### config.mk
export PLATFORM = asap7
export DESIGN_NAME = dot_matrix_scanner_flat
export DESIGN_NICKNAME = d
export VERILOG_FILES = /design/src/rtl/dot_matrix_scanner_if.sv /design/src/rtl/dot_matrix_scanner.sv /design/src/flat_wrapper.sv
export SDC_FILE = /design/constraint.sdc
export NUM_CORES = 1
export LEC_CHECK = 0
export ABC_CLOCK_PERIOD_IN_PS = 740
export BUFFER_PORTS_ARGS = -buffer_cell BUFx3_ASAP7_75t_R
export CAP_MARGIN = 25
export CORE_MARGIN = 2
export CORE_UTILIZATION = 63
export CORNER = TC
export DETAILED_ROUTE_END_ITERATION = 16
export GPL_TIMING_DRIVEN = 0
export PLACE_DENSITY = 0.85
export SKIP_CTS_REPAIR_TIMING = 1
export SYNTH_ARGS = -nofsm -noshare
export SYNTH_HDL_FRONTEND = slang
export SYNTH_SLANG_ARGS = --single-unit
### constraint.sdc
# times in ps, capacitances in fF
create_clock -name clk -period 740 [get_ports clk]
set_clock_uncertainty 15 [all_clocks]
set_input_delay 111 -clock clk [delete_from_list [all_inputs] [get_ports clk]]
set_output_delay 111 -clock clk [all_outputs]
set_load 3 [all_outputs]
### src/rtl/dot_matrix_scanner_if.sv
// Interface between a frame producer and the dot-matrix scanner.
//   frame_in    : 64-bit pixel frame, bit 8*r+c is row r, column c (1 = lit)
//   frame_valid : frame_in is captured in this cycle
//   row         : row select pins (polarity set in the scanner)
//   col         : column pins for the selected row (polarity set in the scanner)
//   row_idx     : index of the row slot currently being scanned
//   frame_start : one-cycle pulse on the first blank cycle of row 0
// master = frame producer, slave = scanner.
interface dot_matrix_scanner_if;
    logic [63:0] frame_in;
    logic        frame_valid;
    logic [7:0]  row;
    logic [7:0]  col;
    logic [2:0]  row_idx;
    logic        frame_start;

    modport master (
        output frame_in,
        output frame_valid,
        input  row,
        input  col,
        input  row_idx,
        input  frame_start
    );

    modport slave (
        input  frame_in,
        input  frame_valid,
        output row,
        output col,
        output row_idx,
        output frame_start
    );
endinterface

### src/rtl/dot_matrix_scanner.sv
// Row-multiplexed driver for an 8x8 LED matrix.
// Each row slot is ROW_PERIOD cycles: BLANK_CYCLES with every pin inactive, then the
// row is driven with its column data. Incoming frames land in a shadow buffer and are
// only swapped into the displayed buffer at the frame boundary, so a frame is never torn.
// Ports:
//   clk : system clock
//   rst : synchronous active-high reset
//   bus : dot_matrix_scanner_if.slave (frame_in/frame_valid in; row/col/row_idx/frame_start out)
// All outputs are registered and computed from next-state values, so they always match
// the scan state of the cycle in which they are visible.
module dot_matrix_scanner #(
    parameter int unsigned ROW_PERIOD     = 6250,
    parameter int unsigned BLANK_CYCLES   = 16,
    parameter bit          ROW_ACTIVE_LOW = 1'b1,
    parameter bit          COL_ACTIVE_LOW = 1'b0
) (
    input logic                  clk,
    input logic                  rst,
    dot_matrix_scanner_if.slave  bus
);

    localparam int unsigned      CNT_W     = (ROW_PERIOD > 1) ? $clog2(ROW_PERIOD) : 1;
    localparam logic [CNT_W-1:0] CNT_LAST  = CNT_W'(ROW_PERIOD - 1);
    localparam logic [CNT_W-1:0] CNT_BLANK = CNT_W'(BLANK_CYCLES);
    localparam logic [7:0]       ROW_OFF   = ROW_ACTIVE_LOW ? 8'hFF : 8'h00;
    localparam logic [7:0]       COL_OFF   = COL_ACTIVE_LOW ? 8'hFF : 8'h00;

    typedef enum logic {StBlank, StDrive} state_e;

    state_e           state_q, state_d;
    logic [CNT_W-1:0] cnt_q, cnt_d;
    logic [2:0]       idx_q, idx_d;
    // Low for exactly one cycle after reset; that cycle starts frame 0 without advancing.
    logic             run_q;
    logic [63:0]      shadow_q;
    logic             pending_q;
    logic [63:0]      active_q, active_d;
    logic             swap;
    logic [7:0]       row_sel;
    logic [7:0]       col_bits;

    always_comb begin
        state_d  = state_q;
        cnt_d    = cnt_q;
        idx_d    = idx_q;
        swap     = 1'b0;
        active_d = active_q;

        if (!run_q) begin
            state_d = StBlank;
            cnt_d   = '0;
            idx_d   = '0;
        end else if (cnt_q == CNT_LAST) begin
            state_d = StBlank;
            cnt_d   = '0;
            idx_d   = idx_q + 3'd1;
            swap    = (idx_q == 3'd7);
        end else begin
            cnt_d   = cnt_q + CNT_W'(1);
            state_d = (cnt_d >= CNT_BLANK) ? StDrive : StBlank;
        end

        // A frame arriving on the boundary edge bypasses the shadow buffer.
        if (swap) begin
            if (bus.frame_valid) begin
                active_d = bus.frame_in;
            end else if (pending_q) begin
                active_d = shadow_q;
            end
        end

        row_sel  = 8'h01 << idx_d;
        col_bits = active_d[{idx_d, 3'b000} +: 8];
    end

    always_ff @(posedge clk) begin
        if (rst) begin
            state_q         <= StBlank;
            cnt_q           <= '0;
            idx_q           <= '0;
            run_q           <= 1'b0;
            shadow_q        <= '0;
            pending_q       <= 1'b0;
            active_q        <= '0;
            bus.row         <= ROW_OFF;
            bus.col         <= COL_OFF;
            bus.row_idx     <= '0;
            bus.frame_start <= 1'b0;
        end else begin
            run_q    <= 1'b1;
            state_q  <= state_d;
            cnt_q    <= cnt_d;
            idx_q    <= idx_d;
            active_q <= active_d;

            if (bus.frame_valid) begin
                shadow_q  <= bus.frame_in;
                pending_q <= ~swap;
            end else if (swap) begin
                pending_q <= 1'b0;
            end

            bus.row_idx     <= idx_d;
            bus.frame_start <= (idx_d == 3'd0) && (cnt_d == '0);

            if (state_d == StDrive) begin
                bus.row <= ROW_ACTIVE_LOW ? ~row_sel : row_sel;
                bus.col <= COL_ACTIVE_LOW ? ~col_bits : col_bits;
            end else begin
                bus.row <= ROW_OFF;
                bus.col <= COL_OFF;
            end
        end
    end

endmodule

### src/flat_wrapper.sv
// flat-port wrapper written by rule: the top's interface ports become plain ports
module dot_matrix_scanner_flat 
#(
    parameter int unsigned ROW_PERIOD     = 6250,
    parameter int unsigned BLANK_CYCLES   = 16,
    parameter bit          ROW_ACTIVE_LOW = 1'b1,
    parameter bit          COL_ACTIVE_LOW = 1'b0
)
  (clk, rst, bus_frame_in, bus_frame_valid, bus_row, bus_col, bus_row_idx, bus_frame_start);
  dot_matrix_scanner_if bus_i ();
  input logic clk;
  input logic rst;
  input wire logic [$bits(bus_i.frame_in)-1:0] bus_frame_in;
  input wire logic [$bits(bus_i.frame_valid)-1:0] bus_frame_valid;
  output wire logic [$bits(bus_i.row)-1:0] bus_row;
  output wire logic [$bits(bus_i.col)-1:0] bus_col;
  output wire logic [$bits(bus_i.row_idx)-1:0] bus_row_idx;
  output wire logic [$bits(bus_i.frame_start)-1:0] bus_frame_start;
  assign bus_i.frame_in = bus_frame_in;
  assign bus_i.frame_valid = bus_frame_valid;
  assign bus_row = bus_i.row;
  assign bus_col = bus_i.col;
  assign bus_row_idx = bus_i.row_idx;
  assign bus_frame_start = bus_i.frame_start;
  dot_matrix_scanner #(.ROW_PERIOD(ROW_PERIOD), .BLANK_CYCLES(BLANK_CYCLES), .ROW_ACTIVE_LOW(ROW_ACTIVE_LOW), .COL_ACTIVE_LOW(COL_ACTIVE_LOW)) u_core (.clk(clk), .rst(rst), .bus(bus_i));
endmodule
==> results.yml, run 1 <==
logic_synthesis:
  synth.yosys.seq_area_share_pct: 37.17
  yosys.cell_types.count: 40
  syn_inst: 940
  syn_area_um2: 127.9
  yosysWarnings: 1
  avgSynthCellArea_um2: 0.1360
  synth_seq_cells: 163
  synth_nets: 1007
setup_path:
  startpoint_type: "flop"
  critical_path_arrival_ps: 495
  required_ps: 805
  worstSetupEndpointType: "flop"
  crit_type: "reg -> reg"
  critical_path_peak_fanout: 10
clock_network:
  cts_tree: "built"
  cts_buffers: 17
  max-clock-path-buffers: 2
  clkLatencyLatePin_ps: 87
  numClockSinks: 163
  cts.htree.levels: 4
  clk_pin_slew_ps: 17
  cts_root_buffer: "BUFx4"
power:
  vdd_drop_max_v: 0.001654
  p_leak_nw: 137.6
  p_per_area_nw_per_um2: 3830
  power_uw: 552.4
finish:
  final_nets: 1112
  final_util_pct: 72.61
  area_growth_pct: 12.79
  final_layout_size_suffix_gt1_share_pct: 41.21
  final-instance-count-excl-fill: 1162
  fin_area_um2: 144.2
  antenna_cells: 0
  nFillCells: 993
sta:
  timing.fmax_ghz: 2.327
  finalSetupViolations: 0
  rsz0062_at_grt: "no"
  tns_ps: 0
  setup_ws_ps: 310.3
  fin_crit_sh_pct: 58.06
  holdWs_ps: 29.61
  hold_viol: 0
  max-slew-margin-rel_pct: 62.93
  post-route-min-period_ps: 429.7
  finalMaxSlewViolations: 0
  worstMarginPinSlew_ps: 118.6
detailed_routing:
  finalWirelength_um: 3043
  wl_per_cell_um: 2.619
  routedLengthm2_um: 1014
  drc: 0
  viasPerCell: 8.299
  wl_m4_um: 433
  dr.pass1.iters: 4
  initialDrtViolationCount: 245
  wl_m3_um: 1499
  ant_nets: 0
  vias: 9644
place:
  dp.cells: 1130
  dpl_cell_area_um2: 138.4
  place_hpwl_um: 2255
  post-place-ws_ps: 316.5
  io_buffers: 86
  gp_congestion: 0.5930
floorplanning:
  die_x_um: 18.25
  initial_utilization_pct: 64.38
  die_area_um2: 333.0
  die_y_um: 18.25
  rows: 52
  core_region_area_um2: 198.6
  io_pins: 87
worst_hold_path:
  hold_class: "in -> reg"
flow_run:
  maxCapViolCount: 0
run_status:
  status: "completed"
global_route:
  grt_first_pass_wirelength_um: 4602
  grt_usage_pct: 10.68
  grt.overflow.total: 0
  grt_max_degree: 17
  first_global_vias: 8656
-- where the power goes --
part,internal [mW],leakage (nW),switching [mW]
clock network,0.122,7.36,0.112
registers,0.268,36.1,0.00403
logic,0.0208,94.1,0.0262
-- metal layers --
metal	GRT usage [%]	vias to the layer above	share of wire, %
M7	0	-	0
M6	0	0	0.13
M5	2.497	4	3.0
M4	3.809	94	14
M3	21.75	800	49
M2	23.73	5183	33
M1	-	3563	-
-- sequential cells by signal, summed over array words and instances, names as in the netlist --
signal                  cells
u_core.run_q                1
u_core.bus.row_idx          3
u_core.bus.col              8
u_core.bus.frame_start      1
u_core.pending_q            1
u_core.active_q            64
u_core.shadow_q            64
u_core.cnt_q               13
u_core.bus.row              8
-- cell usage after synthesis --
master	n	area [µm²]
INVx1	119	5.205
AO31x2	6	1.400
XNOR2x2	4	0.6415
AND5x1	1	0.1166
BUFx4f	2	0.2333
OA22x2	8	1.166
AO22x1	21	2.756
OA211x2	47	5.482
OAI22x1	19	2.770
NAND3x1	2	0.3208
AND4x1	27	2.756
OAI21x1	2	0.2333
OR5x2	1	0.1312
NOR2x1	23	2.012
BUFx6f	6	0.8748
AO221x1	13	1.895
AO222x2	1	0.1750
INVx2	2	0.1166
AND2x2	32	2.799
OR4x1	20	2.041
BUFx2	61	4.447
AO21x1	9	0.7873
OR3x1	11	0.9623
DFFHQNx1	163	47.53
BUFx3	12	1.050
AOI22x1	7	1.021
AO32x1	32	3.732
OA21x2	43	4.389
NOR3x1	2	0.3208
OA221x2	6	1.400
AND3x1	14	1.225
OA31x2	46	10.06
NAND2x1	90	7.873
XOR2x2	5	0.8019
OR2x2	27	2.362
AO22x2	7	1.021
AOI211x1	1	0.1750
OR5x1	5	0.5832
AND4x2	2	0.2333
AOI21x1	41	4.782
-- placed cells by master (no fill, tap or decap), drive strengths merged, types with 23 or more instances in the layout --
cell type | synthesis | final
AND2 | 32 | 32
AND4 | 29 | 29
AO22 | 28 | 28
AO32 | 32 | 32
AOI21 | 41 | 41
BUF | 81 | 189
DFFHQN | 163 | 163
INV | 121 | 128
NAND2 | 90 | 90
NOR2 | 23 | 23
OA21 | 43 | 43
OA211 | 47 | 47
OA31 | 46 | 46
OR2 | 27 | 27
-- cells by family after synthesis --
kind of cell,share of synthesized area [%]
AOI/OAI and AO/OA,33.82
and+or+nand+nor,18.56
buffers and inverters,9.326
DFF,37.17
xor gates and xnor gates,1.129
-- critical path: stages (launching register included) --
cell      delay [ps]
DFFHQNx1          72
AND3x1            47
AND3x1            44
BUFx3             40
AO21x1            28
AOI21x1           26
BUFx3             41
OA31x2            34
OR4x1             44
AO22x2            29
-- final cells by class --
cell class | instances | area, µm² | area share, %
clock buffer | 22 | 4.126 | 2.861
sequential | 163 | 47.53 | 32.95
multi-input combinational | 575 | 68.42 | 47.44
clock inverter | 10 | 1.677 | 1.162
tap | 104 | 3.033 | 2.102
timing repair buffer | 86 | 7.523 | 5.216
buffer | 81 | 6.605 | 4.579
inverter | 121 | 5.322 | 3.689
-- worst paths after layout --
kind,from,end,slack (ps),depth (start not counted)
setup reg to reg,u_core.cnt_q[7]$_SDFF_PP0_,u_core.bus.col[4]$_SDFF_PP0_,310,9
hold reg to reg,u_core.shadow_q[12]$_SDFFE_PP0P_,u_core.shadow_q[12]$_SDFFE_PP0P_,49,2
setup / recovery,u_core.cnt_q[7]$_SDFF_PP0_,u_core.bus.col[4]$_SDFF_PP0_,310,9
hold / removal,bus_frame_in[7],u_core.shadow_q[7]$_SDFFE_PP0P_,30,3
(Power assumes the default switching activity.)
==> run 2, diff against run 1 <==
- ABC_AREA: default -> 1
- ABC_CLOCK_PERIOD_IN_PS: 740 -> 430
- CORE_UTILIZATION: 63 -> 61
- PLACE_DENSITY: 0.85 -> 0.82
- clock period: 740 -> 430 ps (I/O delays scaled with it)
==> results.yml, run 2 <==
floorplanning:
  initial_utilization_pct: 63.04
  rows: 57
  io_pins: 87
  die_y_um: 19.81
  die_area_um2: 392.4
  die_x_um: 19.81
  core_region_area_um2: 241.8
sta:
  hold_viol: 0
  rsz0062_at_grt: "no"
  worstMarginPinSlew_ps: 109.0
  max-slew-margin-rel_pct: 65.94
  tns_ps: 0
  finalMaxSlewViolations: 0
  post-route-min-period_ps: 391.8
  holdWs_ps: 1.022
  setup_ws_ps: 38.19
  fin_crit_sh_pct: 91.12
  finalSetupViolations: 0
  timing.fmax_ghz: 2.552
clock_network:
  numClockSinks: 163
  clk_pin_slew_ps: 22
  max-clock-path-buffers: 2
  cts_root_buffer: "BUFx4"
  cts.htree.levels: 4
  clkLatencyLatePin_ps: 88
  cts_buffers: 17
  cts_tree: "built"
setup_path:
  path_common_cell: "OAI21x1"
  critical_path_peak_fanout: 10
  cp_num_buf_inv: 3
  required_ps: 485
  startpoint_type: "flop"
  crit_type: "reg -> reg"
  slowest_stage: "DFFHQNx1"
  cp_top_family: "buffers and inverters"
  r2r_start: "u_core.cnt_q[7]$_SDFF_PP0_"
  startpoint: "u_core.cnt_q[7]$_SDFF_PP0_"
  cp.depth: 12
  crit_chain: "INVx2, NOR2x1, NAND2x1, NOR2x1, NAND2x1, XOR2x1, OAI21x1, INVx2, BUFx6f, OAI21x1, OAI21x1, AOI21x1"
  reg2regPathDepth: 12
  critical_path_arrival_ps: 447
  cp_slowest_stage_delay_ps: 79
  worstSetupEndpointType: "flop"
  critPathCapture: "u_core.bus.col[2]$_SDFF_PP0_"
  timing.rr.end: "u_core.bus.col[2]$_SDFF_PP0_"
  r2r_setup_slack_ps: 38
logic_synthesis:
  avgSynthCellArea_um2: 0.1228
  synthTopCellsByArea: "DFFHQNx1 (31%), AND2x2 (7.8%), NOR2x1 (7.6%)"
  synth_area_leader_cell: "DFFHQNx1"
  yosysMostFrequentCell: "DFFHQNx1"
  synth.yosys.seq_area_share_pct: 31.18
  ys.flop_type: "DFFHQNx1"
  synth_seq_cells: 163
  async_reset_ff_share_pct: 0
  syn_area_um2: 152.5
  yosys.cell_types.count: 33
  yosysWarnings: 1
  synth_commonest_cells: "DFFHQNx1 (163), AND2x2 (136), NOR2x1 (133)"
  syn_inst: 1242
  synth_nets: 1309
  yosysTopAreaCellShare_pct: 31.18
finish:
  final_layout_size_suffix_gt1_share_pct: 39.18
  fin_area_um2: 172.3
  top_regs: "u_core.active_q x64, u_core.shadow_q x64, u_core.cnt_q x13"
  antenna_cells: 0
  final_cell_mix: "DFFHQNx1 (163), AND2x2 (136), NOR2x1 (133)"
  area_growth_pct: 13.00
  layout_commonest_cell: "DFFHQNx1"
  final_nets: 1440
place:
  gp_congestion: 0.6014
  place_hpwl_um: 2527
  post-place-ws_ps: 43.44
  io_buffers: 85
  dpl_cell_area_um2: 163.2
detailed_routing:
  finalWirelength_um: 3274
  initialDrtViolationCount: 158
  drc: 0
  ant_nets: 0
  vias: 10550
  viasPerCell: 7.032
  dr.pass1.iters: 4
  wl_per_cell_um: 2.183
run_status:
  status: "completed"
power:
  seqPwrFrac_pct: 42.4
  vdd_drop_max_v: 0.003486
  p_int_uw: 822.4
  comb_power_share_pct: 13.5
  p_leak_nw: 164.4
  power_mw: 1.097
  netSwitchingPower_uw: 274.3
  p_per_area_nw_per_um2: 6367
  swShare_pct: 25.01
  clkPwrFrac_pct: 44.1
global_route:
  grt_usage_pct: 10.04
  first_global_vias: 9682
  grt.overflow.total: 0
  grt_max_degree: 17
  grt_first_pass_wirelength_um: 5030
flow_run:
  maxCapViolCount: 0
worst_hold_path:
  hold_class: "in -> reg"
  holdPathStages: 3
-- run 2: changes by cell type after synthesis, moves of 23 or more --
cell / previous run / this run
OA21x2: 43 / 106
AO21x1: 9 / 83
NOR3x1: 2 / 55
AOI21x1: 41 / 67
AO32x1: 32 / 0
NAND2x2: 0 / 30
OR2x2: 27 / 4
OAI21x1: 2 / 97
OA31x2: 46 / 0
AND2x2: 32 / 136
NAND2x1: 90 / 125
NOR2x1: 23 / 133
OA211x2: 47 / 0
AND4x1: 27 / 0
-- run 2: routing by layer --
metal / vias up / part of all wire (%) / wire (µm) / track usage, %
M7: - / 0 / 0 / 0
M4: 70 / 9.5 / 310 / 2.569
M3: 539 / 50 / 1631 / 20.87
M5: 0 / 2.2 / 73 / 1.769
M2: 5706 / 38 / 1259 / 23.39
M1: 4233 / - / - / -
M6: 0 / 0 / 0 / 0
-- run 2: layout make-up --
type / instances / area (µm²)
repair buffers: 112 / 9.404
well taps: 114 / 3.324
clock inverters: 7 / 1.371
inverters: 115 / 5.424
fillers: 1285 / 69.56
clock buffers: 25 / 5.715
multi-input cells: 880 / 91.20
plain buffers: 84 / 8.311
flip-flops and latches: 163 / 47.53
-- run 2: power by group through the flow --
stage                     clock network [mW]  logic, mW  registers [mW]
after floorplan                            0      0.115           0.481
final                                  0.483      0.148           0.465
after CTS                              0.484      0.144           0.466
after detailed placement                   0      0.144           0.481
after global routing                   0.496      0.155           0.465
after global placement                     0      0.143           0.481
-- run 2: worst min path at each step --
| stage | start | end |
|---|---|---|
| 2_1_floorplan | u_core.shadow_q[39]$_SDFFE_PP0P_ | u_core.shadow_q[39]$_SDFFE_PP0P_ |
| 3_3_place_gp | u_core.shadow_q[55]$_SDFFE_PP0P_ | u_core.shadow_q[55]$_SDFFE_PP0P_ |
| 3_5_place_dp | u_core.shadow_q[39]$_SDFFE_PP0P_ | u_core.shadow_q[39]$_SDFFE_PP0P_ |
| 4_1_cts | bus_frame_in[47] | u_core.shadow_q[47]$_SDFFE_PP0P_ |
| 5_1_grt | bus_frame_in[4] | u_core.shadow_q[4]$_SDFFE_PP0P_ |
| 6_report | bus_frame_in[9] | u_core.shadow_q[9]$_SDFFE_PP0P_ |
-- run 2: cells by family after synthesis --
logic type | Yosys count | share of synthesized area [%]
AO/OA/AOI/OAI | 354 | 24.50
buffers and inverters | 199 | 9.008
flip-flops | 163 | 31.18
AND/OR/NAND/NOR | 518 | 34.46
XOR/XNOR | 8 | 0.8511
-- run 2: stage by stage --
| stage | cells | utilization, % |
|---|---|---|
| detailed placement | 1441 | 67.49 |
| finish | 1500 | 71.24 |
| CTS | 1473 | 70.42 |
| global placement | 1441 | 67.49 |
| floorplan | 1242 | - |
| global route | 1500 | 71.24 |
-- run 2: worst min-delay path, cell delays in order --
cell and delay (ps):
BUFx3 13, AND2x2 19, OA21x2 23
==> run 3, diff against run 2 <==
- ABC_AREA: 1 -> 0
- CORE_UTILIZATION: 61 -> 60
- CTS_BUF_LIST: default -> BUFx16f_ASAP7_75t_R
==> results.yml, run 3 (same netlist as run 1, synthesis figures left out) <==
finish:
  antenna_cells: 0
  area_growth_pct: 14.54
  final_cell_mix: "DFFHQNx1 (163), INVx1 (122), BUFx3 (99)"
  final_layout_size_suffix_gt1_share_pct: 41.04
  layout_commonest_cell: "DFFHQNx1"
  final-instance-count-excl-fill: 1166
  nFillCells: 1048
  top_regs: "u_core.active_q x64, u_core.shadow_q x64, u_core.cnt_q x13"
  final_nets: 1114
power:
  seqPwrFrac_pct: 43.0
  swShare_pct: 23.25
  clkPwrFrac_pct: 49.7
  netSwitchingPower_uw: 255.1
  p_leak_nw: 142.4
  vdd_drop_max_v: 0.005054
  p_int_uw: 841.9
  p_per_area_nw_per_um2: 7491
  comb_power_share_pct: 7.4
setup_path:
  required_ps: 462
  crit_type: "reg -> reg"
  slowest_stage: "OR5x1"
  reg2regPathDepth: 10
  path_common_cell: "OR4x1"
  cp_slowest_stage_delay_ps: 63
  r2r_setup_slack_ps: 8
  critical_path_peak_fanout: 10
  timing.rr.end: "u_core.bus.col[4]$_SDFF_PP0_"
  startpoint_type: "flop"
  worstSetupEndpointType: "flop"
  r2r_start: "u_core.cnt_q[1]$_SDFF_PP0_"
  crit_chain: "BUFx6f, NAND2x1, OR5x1, BUFx3, OR4x1, AOI21x1, BUFx4f, OA31x2, OR4x1, AO22x2"
  critical_path_arrival_ps: 453
place:
  post-place-ws_ps: 8.874
  dp.cells: 1132
  io_buffers: 86
  place_hpwl_um: 2258
  gp_congestion: 0.5905
floorplanning:
  initial_utilization_pct: 61.52
  core_region_area_um2: 207.9
  rows: 53
  die_area_um2: 345.9
  die_x_um: 18.60
  io_pins: 87
  die_y_um: 18.60
detailed_routing:
  wl_m4_um: 423
  drc: 0
  ant_nets: 0
  wl_m3_um: 1465
  finalWirelength_um: 3067
  routedLengthm2_um: 1050
  dr.pass1.iters: 4
  initialDrtViolationCount: 266
  viasPerCell: 8.067
  vias: 9406
  wl_per_cell_um: 2.630
worst_hold_path:
  holdPathStages: 3
  worst_hold_path.endpoint: "u_core.shadow_q[28]$_SDFFE_PP0P_"
  hold_start: "bus_frame_in[28]"
  hold_class: "in -> reg"
sta:
  post-route-min-period_ps: 421.8
  finalSetupViolations: 0
  setup_ws_ps: 8.185
  fin_crit_sh_pct: 98.10
  worstMarginPinSlew_ps: 116.9
  max-slew-margin-rel_pct: 63.46
  rsz0062_at_grt: "no"
  finalMaxSlewViolations: 0
  tns_ps: 0
  hold_viol: 0
  timing.fmax_ghz: 2.371
global_route:
  grt.overflow.total: 0
  grt_first_pass_wirelength_um: 4604
  first_global_vias: 8565
  grt_usage_pct: 10.55
  grt_max_degree: 17
clock_network:
  cts_buffers: 17
  clk_pin_slew_ps: 13
  cts_root_buffer: "BUFx16f"
  max-clock-path-buffers: 2
  numClockSinks: 163
  cts.htree.levels: 4
  cts_tree: "built"
  clkLatencyLatePin_ps: 62
flow_run:
  maxCapViolCount: 0
run_status:
  status: "completed"
-- run 3: power by group through the flow --
stage | Sequential, mW | Clock [mW] | Combinational [mW]
2_1_floorplan | 0.482 | 0 | 0.0526
3_3_place_gp | 0.483 | 0 | 0.0794
3_5_place_dp | 0.483 | 0 | 0.0799
4_1_cts | 0.472 | 0.544 | 0.0803
5_1_grt | 0.471 | 0.560 | 0.0840
6_report | 0.471 | 0.545 | 0.0808
-- run 3: through the flow --
stage | hold WS, ps | utilization (%) | power [mW] | instance area, µm²
floorplan | 47.93 | - | 0.5349 | 127.9
global placement | 49.20 | 66.63 | 0.5624 | 138.5
detailed placement | 49.47 | 66.63 | 0.5630 | 138.5
CTS | 7.081 | 70.34 | 1.097 | 146.2
global route | 7.768 | 70.46 | 1.116 | 146.5
finish | 8.754 | 70.46 | 1.097 | 146.5
-- run 3: layout make-up --
type,count,area [µm²],share of cell area [%]
Buffer,81,6.678,4.559
Clock buffer,21,6.736,4.599
Clock inverter,11,0.9914,0.6769
Inverter,121,5.322,3.633
Multi-Input combinational cell,575,68.42,46.71
Sequential cell,163,47.53,32.45
Tap cell,106,3.091,2.110
Timing Repair Buffer,88,7.698,5.256
-- run 3: metal layers --
metal  GRT usage [%]  share of wire (%)  up-vias
M7                 0                  0        -
M4             3.935                 14      100
M3             21.00                 48      708
M6                 0                  0        0
M1                 -                  -     3567
M5             3.221                4.2        0
M2             23.30                 34     5031
-- run 3: worst max-delay path by stage --
stage	startpoint	to	slack [ps]	cells after the start
3_5_place_dp	u_core.cnt_q[7]$_SDFF_PP0_	u_core.bus.col[0]$_SDFF_PP0_	9	9
4_1_cts	u_core.cnt_q[7]$_SDFF_PP0_	u_core.bus.col[4]$_SDFF_PP0_	5	9
6_report	u_core.cnt_q[1]$_SDFF_PP0_	u_core.bus.col[4]$_SDFF_PP0_	8	10
5_1_grt	u_core.cnt_q[2]$_SDFF_PP0_	u_core.bus.col[6]$_SDFF_PP0_	1	10
3_3_place_gp	u_core.cnt_q[7]$_SDFF_PP0_	u_core.bus.col[0]$_SDFF_PP0_	9	9
2_1_floorplan	u_core.cnt_q[7]$_SDFF_PP0_	u_core.bus.col[4]$_SDFF_PP0_	51	9
-- run 3: worst max-delay path: cells and delay by family, from the launching register on --
family          cells  cell delay (ps)
buf+inv             3              101
simple gates        4              141
compound gates      3               91
flops               1               53
